[config.mk]
export PLATFORM = ihp-sg13g2
export DESIGN_NAME = booth_ctrl_fsm
export DESIGN_NICKNAME = d
export VERILOG_FILES = /design/src/rtl/booth_ctrl_fsm.sv
export SDC_FILE = /design/constraint.sdc
export NUM_CORES = 1
export LEC_CHECK = 0
export BUFFER_PORTS_ARGS = -buffer_cell sg13g2_buf_1
export CAP_MARGIN = 15
export CORE_AREA = 18 18 81 84
export DETAILED_ROUTE_END_ITERATION = 10
export DIE_AREA = 0 0 99 102
export SETUP_SLACK_MARGIN = 0.05
export SLEW_MARGIN = 20
export SYNTH_ARGS = -nofsm -noshare
export SYNTH_HDL_FRONTEND = slang
export SYNTH_SLANG_ARGS = --single-unit
[constraint.sdc]
create_clock -name clk -period 0.8 [get_ports clk]
set_input_delay 0.16 -clock clk [delete_from_list [all_inputs] [get_ports clk]]
set_output_delay 0.16 -clock clk [all_outputs]
set_load 0.01 [all_outputs]
[src/rtl/booth_ctrl_fsm.sv]
// ============================================================================
// Module   : booth_ctrl_fsm
// Purpose  : Control sequencer for the radix-2 Booth multiplier. It drives the
//            datapath strobes and the iteration counter, and reports busy/done.
// Option   : BOOTH_CTRL_START_ERR_EN adds a sticky 'err' output for start
//            requests that arrive while an operation is in progress.
// Revision : 1.0 - initial release
// ============================================================================
`timescale 1ns/1ps
`default_nettype none

module booth_ctrl_fsm #(
   parameter int N_BITS      = 16,
   parameter int COUNT_WIDTH = 5
) (
   input  logic                   clk,
   input  logic                   reset_n,
   input  logic                   start,
   input  logic                   q0,
   input  logic                   q_1,
   input  logic [COUNT_WIDTH-1:0] count_in,
   output logic                   count_en,
   output logic                   decr,
   output logic                   load_m,
   output logic                   load_q,
   output logic                   clr_a,
   output logic                   clr_q_1,
   output logic                   add_sub_en,
   output logic                   sub,
   output logic                   shift,
   output logic                   busy,
`ifdef BOOTH_CTRL_START_ERR_EN
   output logic                   err,
`endif
   output logic                   done
);

   typedef enum logic [2:0] {
      S_IDLE  = 3'd0,
      S_LOAD  = 3'd1,
      S_CHECK = 3'd2,
      S_ADD   = 3'd3,
      S_SUB   = 3'd4,
      S_SHIFT = 3'd5,
      S_DONE  = 3'd6
   } state_t;

   localparam logic [COUNT_WIDTH-1:0] c_max_count = COUNT_WIDTH'(N_BITS);
   localparam logic [COUNT_WIDTH-1:0] c_last_iter = COUNT_WIDTH'(1);

   state_t r_state;
   state_t w_next;
   logic   w_count_bad;

   // An exhausted or out-of-range counter in CHECK exits rather than loop.
   assign w_count_bad = (count_in == '0) || (count_in > c_max_count);

   always_ff @(posedge clk or negedge reset_n) begin
      if (!reset_n) begin
         r_state <= S_IDLE;
      end else begin
         r_state <= w_next;
      end
   end

   always_comb begin
      w_next = r_state;
      case (r_state)
         S_IDLE  : if (start) w_next = S_LOAD;
         S_LOAD  : w_next = S_CHECK;
         S_CHECK : begin
            if (w_count_bad)               w_next = S_DONE;
            else if ({q0, q_1} == 2'b10)   w_next = S_SUB;
            else if ({q0, q_1} == 2'b01)   w_next = S_ADD;
            else                           w_next = S_SHIFT;
         end
         S_ADD, S_SUB : w_next = S_SHIFT;
         S_SHIFT : w_next = (count_in == c_last_iter) ? S_DONE : S_CHECK;
         S_DONE  : w_next = S_IDLE;
         default : w_next = S_IDLE;
      endcase
   end

   // Moore decode: outputs depend on the state register alone.
   always_comb begin
      count_en   = 1'b0;
      decr       = 1'b0;
      load_m     = 1'b0;
      load_q     = 1'b0;
      clr_a      = 1'b0;
      clr_q_1    = 1'b0;
      add_sub_en = 1'b0;
      sub        = 1'b0;
      shift      = 1'b0;
      done       = 1'b0;
      busy       = (r_state != S_IDLE);
      case (r_state)
         S_LOAD : begin
            load_m   = 1'b1;
            load_q   = 1'b1;
            clr_a    = 1'b1;
            clr_q_1  = 1'b1;
            count_en = 1'b1;
         end
         S_ADD  : add_sub_en = 1'b1;
         S_SUB  : begin
            add_sub_en = 1'b1;
            sub        = 1'b1;
         end
         S_SHIFT : begin
            shift = 1'b1;
            decr  = 1'b1;
         end
         S_DONE  : done = 1'b1;
         default : ;
      endcase
   end

`ifdef BOOTH_CTRL_START_ERR_EN
   logic r_err;

   always_ff @(posedge clk or negedge reset_n) begin
      if (!reset_n) begin
         r_err <= 1'b0;
      end else if (start && (r_state == S_IDLE)) begin
         r_err <= 1'b0;
      end else if (start && (r_state != S_DONE)) begin
         r_err <= 1'b1;
      end
   end

   assign err = r_err;
`endif

endmodule

`default_nettype wire

[Word level (Yosys, flattened, before mapping)]
Cells that the tools add are included.
Word-level totals
  register bits: 3
  latch bits: 0
  bits in read-only memories: 0
  memory bits (writable): 0
  memories: 0
Cells by class
  multipliers: 0
  muxes and demuxes: 11
  divide/modulo/power cells: 0
  bitwise logic cells: 0
  eq/ne operators: 10
  add/sub/neg operators: 0
  shift-type cells: 0
  magnitude comparators: 1
  reductions and logical operators: 5
Operators with widths (number)
  3-bit 2-to-1 mux: 5
  3-bit one-hot mux with 5 select lines: 1
  3-bit equality test (second input constant): 3
  3-bit by 2-bit equality test with 1-bit output (second input constant): 2
  5-bit by 1-bit equality test with 1-bit output (second input constant): 1
  5-bit greater-than comparator (second input constant): 1
  5-bit zero test: 1
  1-bit 2-to-1 mux: 5
  3-bit by 1-bit equality test with 1-bit output (second input constant): 1
  3-bit zero test: 1
  3-bit nonzero test: 1
  2-bit by 1-bit equality test with 1-bit output (second input constant): 1
  2-bit equality test (second input constant): 1
  2-bit inequality test (second input constant): 1
  2-bit OR reduction: 1
  1-bit logical OR: 1

[Logic depth before layout (Yosys ltp)]
Gate-level depths: netlist of the first run.
  word-level depth: 5
  mapped depth: 3
  depth with buffers taken out: 3

[Worst setup path after synthesis of the first run]
No wires, ideal clock.
  kind: flip-flop to output port
  start point: reg r_state[0]
  end point: out clr_q_1
  required time: 0.640 ns
  cell stages (with the launch flop): 4
  arrival: 0.632 ns
  path slack: 0.008 ns
  path through: dfrbpq_1 -> nor2b_1 -> and2_1 -> buf_1
Between the ends
  cells in the longest elaborated chain, start to end: 2
Ends and longest elaborated chain
  start, declared: RTL line 51  | state_t r_state;
  start signal, assigned: RTL line 62  | r_state <= w_next;
  3-bit by 1-bit equality test with 1-bit output
  1-bit 2-to-1 mux
  end, declared: RTL line 27  | output logic clr_q_1,
Every way passes these cells.

[Worst setup path after layout of the first run]
  start point: reg r_state[0]
  end point: out clr_a
Between the ends
  cells in the longest elaborated chain, start to end: 2
Ends and longest elaborated chain
  3-bit by 1-bit equality test with 1-bit output: RTL line 97  | case (r_state)
  1-bit 2-to-1 mux: RTL line 97
  end, declared: RTL line 26  | output logic clr_a,
Every way passes these cells.

==> results.json, run 1 <==
{
  "fmax_ghz": 1.18,
  "biggestRegsByFlops": "r_state: 3 flops",
  "drt_iter0_drc": 36,
  "place.gp.congestion": 0.500,
  "rsz0062_at_grt": "true",
  "crit_arrival_ns": 0.69,
  "hold_violations": 0,
  "cp.required_ns": 0.64,
  "p_leak_nw": 203,
  "syn-mean-instance-area_um2": 12.7,
  "ys.flop_type": "dfrbpq_1",
  "endpoint_kind": "output pin",
  "drive_gt1_share_pct": 41.8,
  "dieArea_um2": 10100,
  "synth_fp_nets": 48,
  "worst_slew_pin_slew_ns": 0.155,
  "die_h_um": 102,
  "routed_wl_um": 1450,
  "pre_cts_ws_ns": -0.0408,
  "drc": 0,
  "cts_tree": "built",
  "wl_per_cell_um": 21.6,
  "die-width_um": 99,
  "fin_crit_sh_pct": 106,
  "wl_metal4_um": 31,
  "violations": "negative setup slack",
  "registers.top_by_ff_count": "r_state",
  "dp_hpwl_um": 1150,
  "crit_type": "reg2out",
  "well_tap_count": 0,
  "status": "finished with violations",
  "route.vias.total": 325,
  "synth_cells": 38,
  "yosysWarnings": 1,
  "clockRootBuffer": "buf_2",
  "setup_viol": 10,
  "dpl-instance-area_um2": 626,
  "finClkSkew_ns": 0.00286,
  "cts.path.max_buffers": 2,
  "gr-usage-all-layers_pct": 2.28,
  "crit_path_start_kind": "flop",
  "clk_pin_slew_ns": 0.03,
  "crit_path_max_fanout": 5,
  "start_util_pct": 12.1,
  "clock-sinks": 3,
  "r2r_setup_slack_ns": 0.03,
  "cts_inserted_buffers": 3,
  "synth_seq_cells": 3,
  "finalWorstSetupSlack_ns": -0.0452,
  "vias_per_cell": 4.85,
  "min_path_type": "in2async",
  "num_antenna_cells": 0,
  "ant_nets": 0,
  "power_density_nw_per_um2": 1530,
  "ios": 21,
  "area_delta_synth_final_pct": 59.2,
  "total_power_w": 0.00118,
  "overflow": 0,
  "r2r-end": "r_state[0]",
  "portBuffers": 20,
  "synth_area_um2": 484,
  "design.core.area_um2": 4010,
  "clock_latency_ns": 0.14,
  "grt_pass1_wl_um": 2400,
  "fin_area_um2": 771,
  "largest_reg_flops": 3,
  "max_slew_margin_pct": 93.8,
  "cap_viol_max_count": 0,
  "final_cell_mix": "buf_2 (16), buf_1 (16), inv_1 (5)",
  "grt_max_degree": 7,
  "slew_viol_final": 0,
  "worstRegToRegCells": 5,
  "r2r_start": "r_state[0]",
  "layout.nets": 78,
  "synthDistinctLibCells": 19,
  "fp-row-count": 17,
  "route.metal3.wl_um": 734,
  "wl_metal2_um": 681,
  "fillers": 308,
  "fanout_violations": 0,
  "grt_pass1_vias": 385,
  "cts_max_level": 1,
  "synth-seq-area-share_pct": 30.3,
  "ir_worst_vdd_v": 0.00555,
  "timing.final.crit_period_ns": 0.845,
  "antenna_found_initial": 0,
  "drt_first_pass_iters": 4
}
==> report_power, final <==
part	switching, W	total [W]	internal, W
Clock	0.0000500	0.000127	0.0000768
Sequential	0.0000518	0.000364	0.000313
Combinational	0.000322	0.000691	0.000369
==> final cells by class <==
type	instances	area [um2]	area share (%)
clock buffers	3	27.2	3.53
clock inverters	1	5.44	0.706
flip-flops and latches	3	152	19.8
repair buffers	30	258	33.4
multi-input cells	26	307	39.8
inverters	4	21.8	2.82
==> synthesized netlist by cell type (2+ instances only) <==
cell | instances | area (um2)
and2_1 | 4 | 36.3
a21oi_1 | 3 | 27.2
nor2b_1 | 2 | 18.1
buf_1 | 5 | 36.3
dfrbpq_1 | 3 | 147
or2_1 | 2 | 18.1
inv_1 | 4 | 21.8
xnor2_1 | 2 | 29.0
nor2_1 | 2 | 14.5
a221oi_1 | 2 | 29.0
==> worst max-delay path by stage <==
stage	from	to	slack, ns	cells after the start
after detailed placement	count_in[2]	r_state[0]	-0.04	4
after global placement	count_in[2]	r_state[2]	0.02	4
after global routing	r_state[0]	clr_q_1	-0.12	3
after CTS	r_state[0]	count_en	-0.05	3
after floorplan	r_state[0]	clr_q_1	0.05	3
final	r_state[0]	clr_a	-0.05	3
==> routing by layer <==
layer	global-route usage, %	share of wire [%]	vias up
Metal5	0	0	-
Metal2	5.36	47	136
Metal3	3.90	51	6
Metal1	-	-	183
Metal4	0	2.1	0
==> cells by family after synthesis <==
logic type	share of synthesized area, %
AND/OR/NAND/NOR	37.1
buffers and inverters	12.0
AO/OA/AOI/OAI	11.6
XOR/XNOR	8.99
flip-flops	30.3
==> worst max-delay path: stages (launching register included) <==
cell      delay [ns]
dfrbpq_2        0.20
nor2b_2         0.12
and2_2          0.13
buf_2           0.09
==> through the flow <==
stage          TNS, ns  cells  hold WS [ns]  utilization [%]
2_1_floorplan        0     38         0.257                -
3_3_place_gp         0     57         0.373             15.6
3_5_place_dp   -0.0485     57         0.376             15.6
4_1_cts         -0.364     66         0.230             18.1
5_1_grt          -1.11     67         0.227             19.2
6_report        -0.285     67         0.232             19.2
==> what timing repair did <==
item | 4_1_cts | 5_1_grt
hold endpoints to repair | 0 | 0
setup buffers | 5 | 3
gates resized for setup | 16 | 8
pin swaps | 3 | 5
hold buffers | 0 | 0
setup endpoints to repair | 13 | 14
(Power assumes the default switching activity.)
==> run 2, diff against run 1 <==
--- a/config.mk
+++ b/config.mk
@@ -5,11 +5,11 @@
 export SDC_FILE = /design/constraint.sdc
 export NUM_CORES = 1
 export LEC_CHECK = 0
-export BUFFER_PORTS_ARGS = -buffer_cell sg13g2_buf_1
 export CAP_MARGIN = 15
 export CORE_AREA = 18 18 81 84
 export DETAILED_ROUTE_END_ITERATION = 10
 export DIE_AREA = 0 0 99 102
+export DONT_BUFFER_PORTS = 1
 export SETUP_SLACK_MARGIN = 0.05
 export SLEW_MARGIN = 20
 export SYNTH_ARGS = -nofsm -noshare
==> results.json, run 2 (synthesized netlist as in run 1, its figures left out) <==
{
  "status": "finished with violations",
  "violations": "negative setup slack",
  "wl_per_cell_um": 26.0,
  "drt_iter0_drc": 51,
  "crit_path_max_fanout": 4,
  "cts_hold_buf": 0,
  "start_util_pct": 12.1,
  "finClkSkew_ns": 0.00140,
  "slew_viol_final": 0,
  "fp-row-count": 17,
  "path_cells": "buf_1 > nor2_2 > and2_1 > or2_1",
  "whs_ns": 0.117,
  "drive_gt1_share_pct": 39.2,
  "worst-path-stages": 4,
  "die_h_um": 102,
  "max_slew_margin_pct": 93.6,
  "crit_arrival_ns": 0.67,
  "p_leak_nw": 210,
  "hold_violations": 0,
  "area_delta_synth_final_pct": 33.3,
  "grt_max_degree": 8,
  "routed_wl_um": 1330,
  "drt_first_pass_iters": 4,
  "antenna_found_initial": 0,
  "min_path_type": "in2async",
  "final_common_cell": "buf_1",
  "cts_max_level": 1,
  "endpoint_kind": "output pin",
  "stdcell_count": 51,
  "final.setup.tns_ns": -0.104,
  "ant_nets": 0,
  "fanout_violations": 0,
  "power_density_nw_per_um2": 1680,
  "worst_path_max_delay_cell": "dfrbpq_2",
  "design.core.area_um2": 4010,
  "grt_pass1_wl_um": 1970,
  "worst_slew_pin_slew_ns": 0.159,
  "final_cell_mix": "buf_1 (10), buf_2 (6), inv_1 (5)",
  "crit_path_start_kind": "flop",
  "place_inst": 37,
  "overflow": 0,
  "cp_slowest_stage_delay_ns": 0.19,
  "die-width_um": 99,
  "worstRegToRegCells": 5,
  "crit_type": "reg2out",
  "rsz0062_at_grt": "true",
  "route.vias.total": 289,
  "clockRootBuffer": "buf_2",
  "fin_crit_sh_pct": 103,
  "fmax_ghz": 1.21,
  "grt_pass1_vias": 314,
  "cts_tree": "built",
  "cts_inserted_buffers": 3,
  "timing.final.crit_period_ns": 0.826,
  "finalWorstSetupSlack_ns": -0.0264,
  "clock-sinks": 3,
  "drc": 0,
  "crit_family": "simple AND/OR/NAND/NOR gates",
  "ir_worst_vdd_v": 0.00721,
  "setup_viol": 7,
  "dp_hpwl_um": 976,
  "portBuffers": 0,
  "largest_reg_flops": 3,
  "critPathBufInv": 1,
  "well_tap_count": 0,
  "vias_per_cell": 5.67,
  "dieArea_um2": 10100,
  "place.gp.congestion": 0.504,
  "gr-usage-all-layers_pct": 1.90,
  "cap_viol_max_count": 0,
  "biggestRegsByFlops": "r_state: 3 flops",
  "registers.top_by_ff_count": "r_state",
  "clk_pin_slew_ns": 0.03,
  "clock_latency_ns": 0.14,
  "ios": 21,
  "num_antenna_cells": 0,
  "finish.utilization_pct": 16.1,
  "cts.path.max_buffers": 2,
  "layout.nets": 62,
  "cp.required_ns": 0.64,
  "fillers": 308
}
## run 2: cell count changes in the layout (fill, tap and decap cells not counted), sizes merged
cell,previous run,this run
buf,33,17
## run 2: final timing paths
check,startpoint,endpoint,slack [ns]
max in group asynchronous,reset_n,r_state[0],0.66
min,reset_n,r_state[1],0.12
min in group clk,count_in[0],r_state[2],0.17
min reg2reg,r_state[2],r_state[1],0.42
max,r_state[0],add_sub_en,-0.03
max reg2reg,r_state[0],r_state[2],0.01
## run 2: cell type report
type                       count  area, um2  share of cell area, %
sequential                     3        152                   23.6
multi-input combinational     26        316                   48.9
clock inverter                 1       5.44                  0.843
clock buffer                   3       27.2                   4.21
inverter                       4       21.8                   3.37
timing repair buffer          14        123                   19.1
## run 2: power by group
| part | internal, W | switching (W) |
|---|---|---|
| logic | 0.000298 | 0.000295 |
| clock network | 0.0000769 | 0.0000511 |
| registers | 0.000313 | 0.0000504 |
| total | 0.000687 | 0.000397 |
## run 2: through the flow
stage / power (W) / setup slack (ns) / area (um2)
CTS: 0.000996 / -0.0178 / 591
global route: 0.00118 / -0.0729 / 646
finish: 0.00108 / -0.0264 / 646
global placement: 0.000775 / 0.0585 / 497
floorplan: 0.000669 / 0.0518 / 488
detailed placement: 0.000777 / 0.0397 / 497
## run 2: timing repair
| item | CTS | global route |
|---|---|---|
| setup buffers | 6 | 5 |
| gates resized for setup | 8 | 6 |
| endpoints found under the setup margin | 12 | 13 |
| pin swaps | 5 | 2 |
| cloned | 0 | 0 |
## run 2: worst reg2reg max path, delay by kind of cell (launching register included)
kind	cells	stage delay [ns]
DFF	1	0.20
buffers and inverters	2	0.19
AOI/OAI and AO/OA	1	0.12
and+or+nand+nor	2	0.14
## run 2: routing by layer
| metal | part of all wire, % | GRT usage (%) | vias to the layer above | routed length [um] |
|---|---|---|---|---|
| Metal5 | 0 | 0 | - | 0 |
| Metal2 | 50 | 4.80 | 135 | 660 |
| Metal3 | 49 | 2.97 | 4 | 650 |
| Metal1 | - | - | 150 | - |
| Metal4 | 1.1 | 0 | 0 | 14 |
==> run 3, diff against run 2 <==
--- a/config.mk
+++ b/config.mk
@@ -10,7 +10,9 @@
 export DETAILED_ROUTE_END_ITERATION = 10
 export DIE_AREA = 0 0 99 102
 export DONT_BUFFER_PORTS = 1
+export HOLD_SLACK_MARGIN = 0.12
 export SETUP_SLACK_MARGIN = 0.05
+export SKIP_CTS_REPAIR_TIMING = 1
 export SLEW_MARGIN = 20
 export SYNTH_ARGS = -nofsm -noshare
 export SYNTH_HDL_FRONTEND = slang
==> results.json, run 3 (synthesized netlist as in run 1, its figures left out) <==
{
  "status": "finished with violations",
  "violations": "negative setup slack",
  "setup_viol": 8,
  "wl_per_cell_um": 28.1,
  "cts_tree": "built",
  "max_slew_margin_pct": 93.6,
  "cap_viol_max_count": 0,
  "route.vias.total": 276,
  "num_antenna_cells": 0,
  "cts.path.max_buffers": 2,
  "place.gp.congestion": 0.504,
  "worstRegToRegCells": 5,
  "grt_max_degree": 8,
  "dp_hpwl_um": 976,
  "cp.required_ns": 0.64,
  "power_density_nw_per_um2": 1680,
  "fanout_violations": 0,
  "cts_inserted_buffers": 3,
  "vias_per_cell": 6.00,
  "min_path_type": "in2reg",
  "ant_nets": 0,
  "antenna_found_initial": 0,
  "clock_latency_ns": 0.14,
  "registers.top_by_ff_count": "r_state",
  "final_cell_mix": "buf_1 (6), inv_1 (5), buf_2 (4)",
  "well_tap_count": 0,
  "gr-usage-all-layers_pct": 1.70,
  "finalWorstSetupSlack_ns": -0.0385,
  "r2r-end": "r_state[2]",
  "clockRootBuffer": "buf_2",
  "routed_wl_um": 1290,
  "hold_end": "r_state[2]",
  "final_common_cell": "buf_1",
  "design.core.area_um2": 4010,
  "drc": 0,
  "fp-row-count": 17,
  "wl_metal2_um": 646,
  "biggestRegsByFlops": "r_state: 3 flops",
  "crit_path_max_fanout": 5,
  "portBuffers": 0,
  "min_from": "count_in[0]",
  "route.metal3.wl_um": 636,
  "rsz0062_at_grt": "true",
  "fmax_ghz": 1.19,
  "worst_slew_pin_slew_ns": 0.159,
  "drt_iter0_drc": 32,
  "finClkSkew_ns": 0.00446,
  "worst_hold_path.num_cells": 2,
  "endpoint_kind": "output pin",
  "stdcell_count": 46,
  "timing.final.crit_period_ns": 0.839,
  "ir_worst_vdd_v": 0.00536,
  "p_leak_nw": 213,
  "overflow": 0,
  "grt_pass1_vias": 275,
  "area_delta_synth_final_pct": 24.7,
  "wl_metal4_um": 10,
  "clk_pin_slew_ns": 0.03,
  "hold_violations": 0,
  "r2r_start": "r_state[1]",
  "r2r_setup_slack_ns": -0.02,
  "slew_viol_final": 0,
  "fin_crit_sh_pct": 105,
  "largest_reg_flops": 3,
  "drive_gt1_share_pct": 34.8,
  "final.setup.tns_ns": -0.222,
  "start_util_pct": 12.1,
  "crit_path_start_kind": "flop",
  "cts_max_level": 1,
  "die_h_um": 102,
  "place_inst": 37,
  "crit_type": "reg2out",
  "clock-sinks": 3,
  "crit_arrival_ns": 0.68,
  "grt_pass1_wl_um": 1740,
  "ios": 21,
  "dieArea_um2": 10100,
  "die-width_um": 99,
  "layout.nets": 57,
  "drt_first_pass_iters": 4,
  "fillers": 308
}
[run 3: layer usage]
metal | global-route usage (%) | vias up | part of all wire [%]
Metal1 | - | 141 | -
Metal2 | 4.00 | 129 | 50
Metal3 | 2.90 | 6 | 49
Metal4 | 0 | 0 | 0.77
Metal5 | 0 | - | 0
[run 3: worst max path at each step]
| stage | start | end | slack (ns) |
|---|---|---|---|
| floorplan | r_state[0] | clr_q_1 | 0.05 |
| global placement | count_in[2] | r_state[0] | 0.06 |
| detailed placement | count_in[2] | r_state[0] | 0.04 |
| CTS | r_state[1] | done | -0.09 |
| global route | r_state[0] | load_q | -0.09 |
| finish | r_state[0] | clr_q_1 | -0.04 |
[run 3: worst max-delay path, cell delays in order, from the launching register on]
cell and delay (ns):
dfrbpq_2 0.21, nor2b_2 0.13, and2_1 0.11, buf_8 0.09
[run 3: through the flow]
step                hold WS (ns)  total power (W)  cell area [um2]  setup slack [ns]  utilization (%)
floorplan                  0.257         0.000669              488            0.0518                -
global placement           0.259         0.000775              497            0.0585             12.4
detailed placement         0.259         0.000777              497            0.0397             12.4
CTS                        0.116         0.000908              530           -0.0883             13.2
global route               0.185          0.00110              604           -0.0938             15.1
finish                     0.178          0.00101              604           -0.0385             15.1
[run 3: cell type report]
type | instances | area, um2 | share of cell area [%]
flip-flops and latches | 3 | 152 | 25.2
clock buffers | 3 | 27.2 | 4.50
clock inverters | 1 | 5.44 | 0.901
repair buffers | 9 | 92.5 | 15.3
inverters | 4 | 21.8 | 3.60
multi-input cells | 26 | 305 | 50.5
[run 3: report_power, final]
| part | switching [W] | internal, W |
|---|---|---|
| combinational | 0.000271 | 0.000242 |
| sequential | 0.0000562 | 0.000313 |
| clock | 0.0000534 | 0.0000769 |
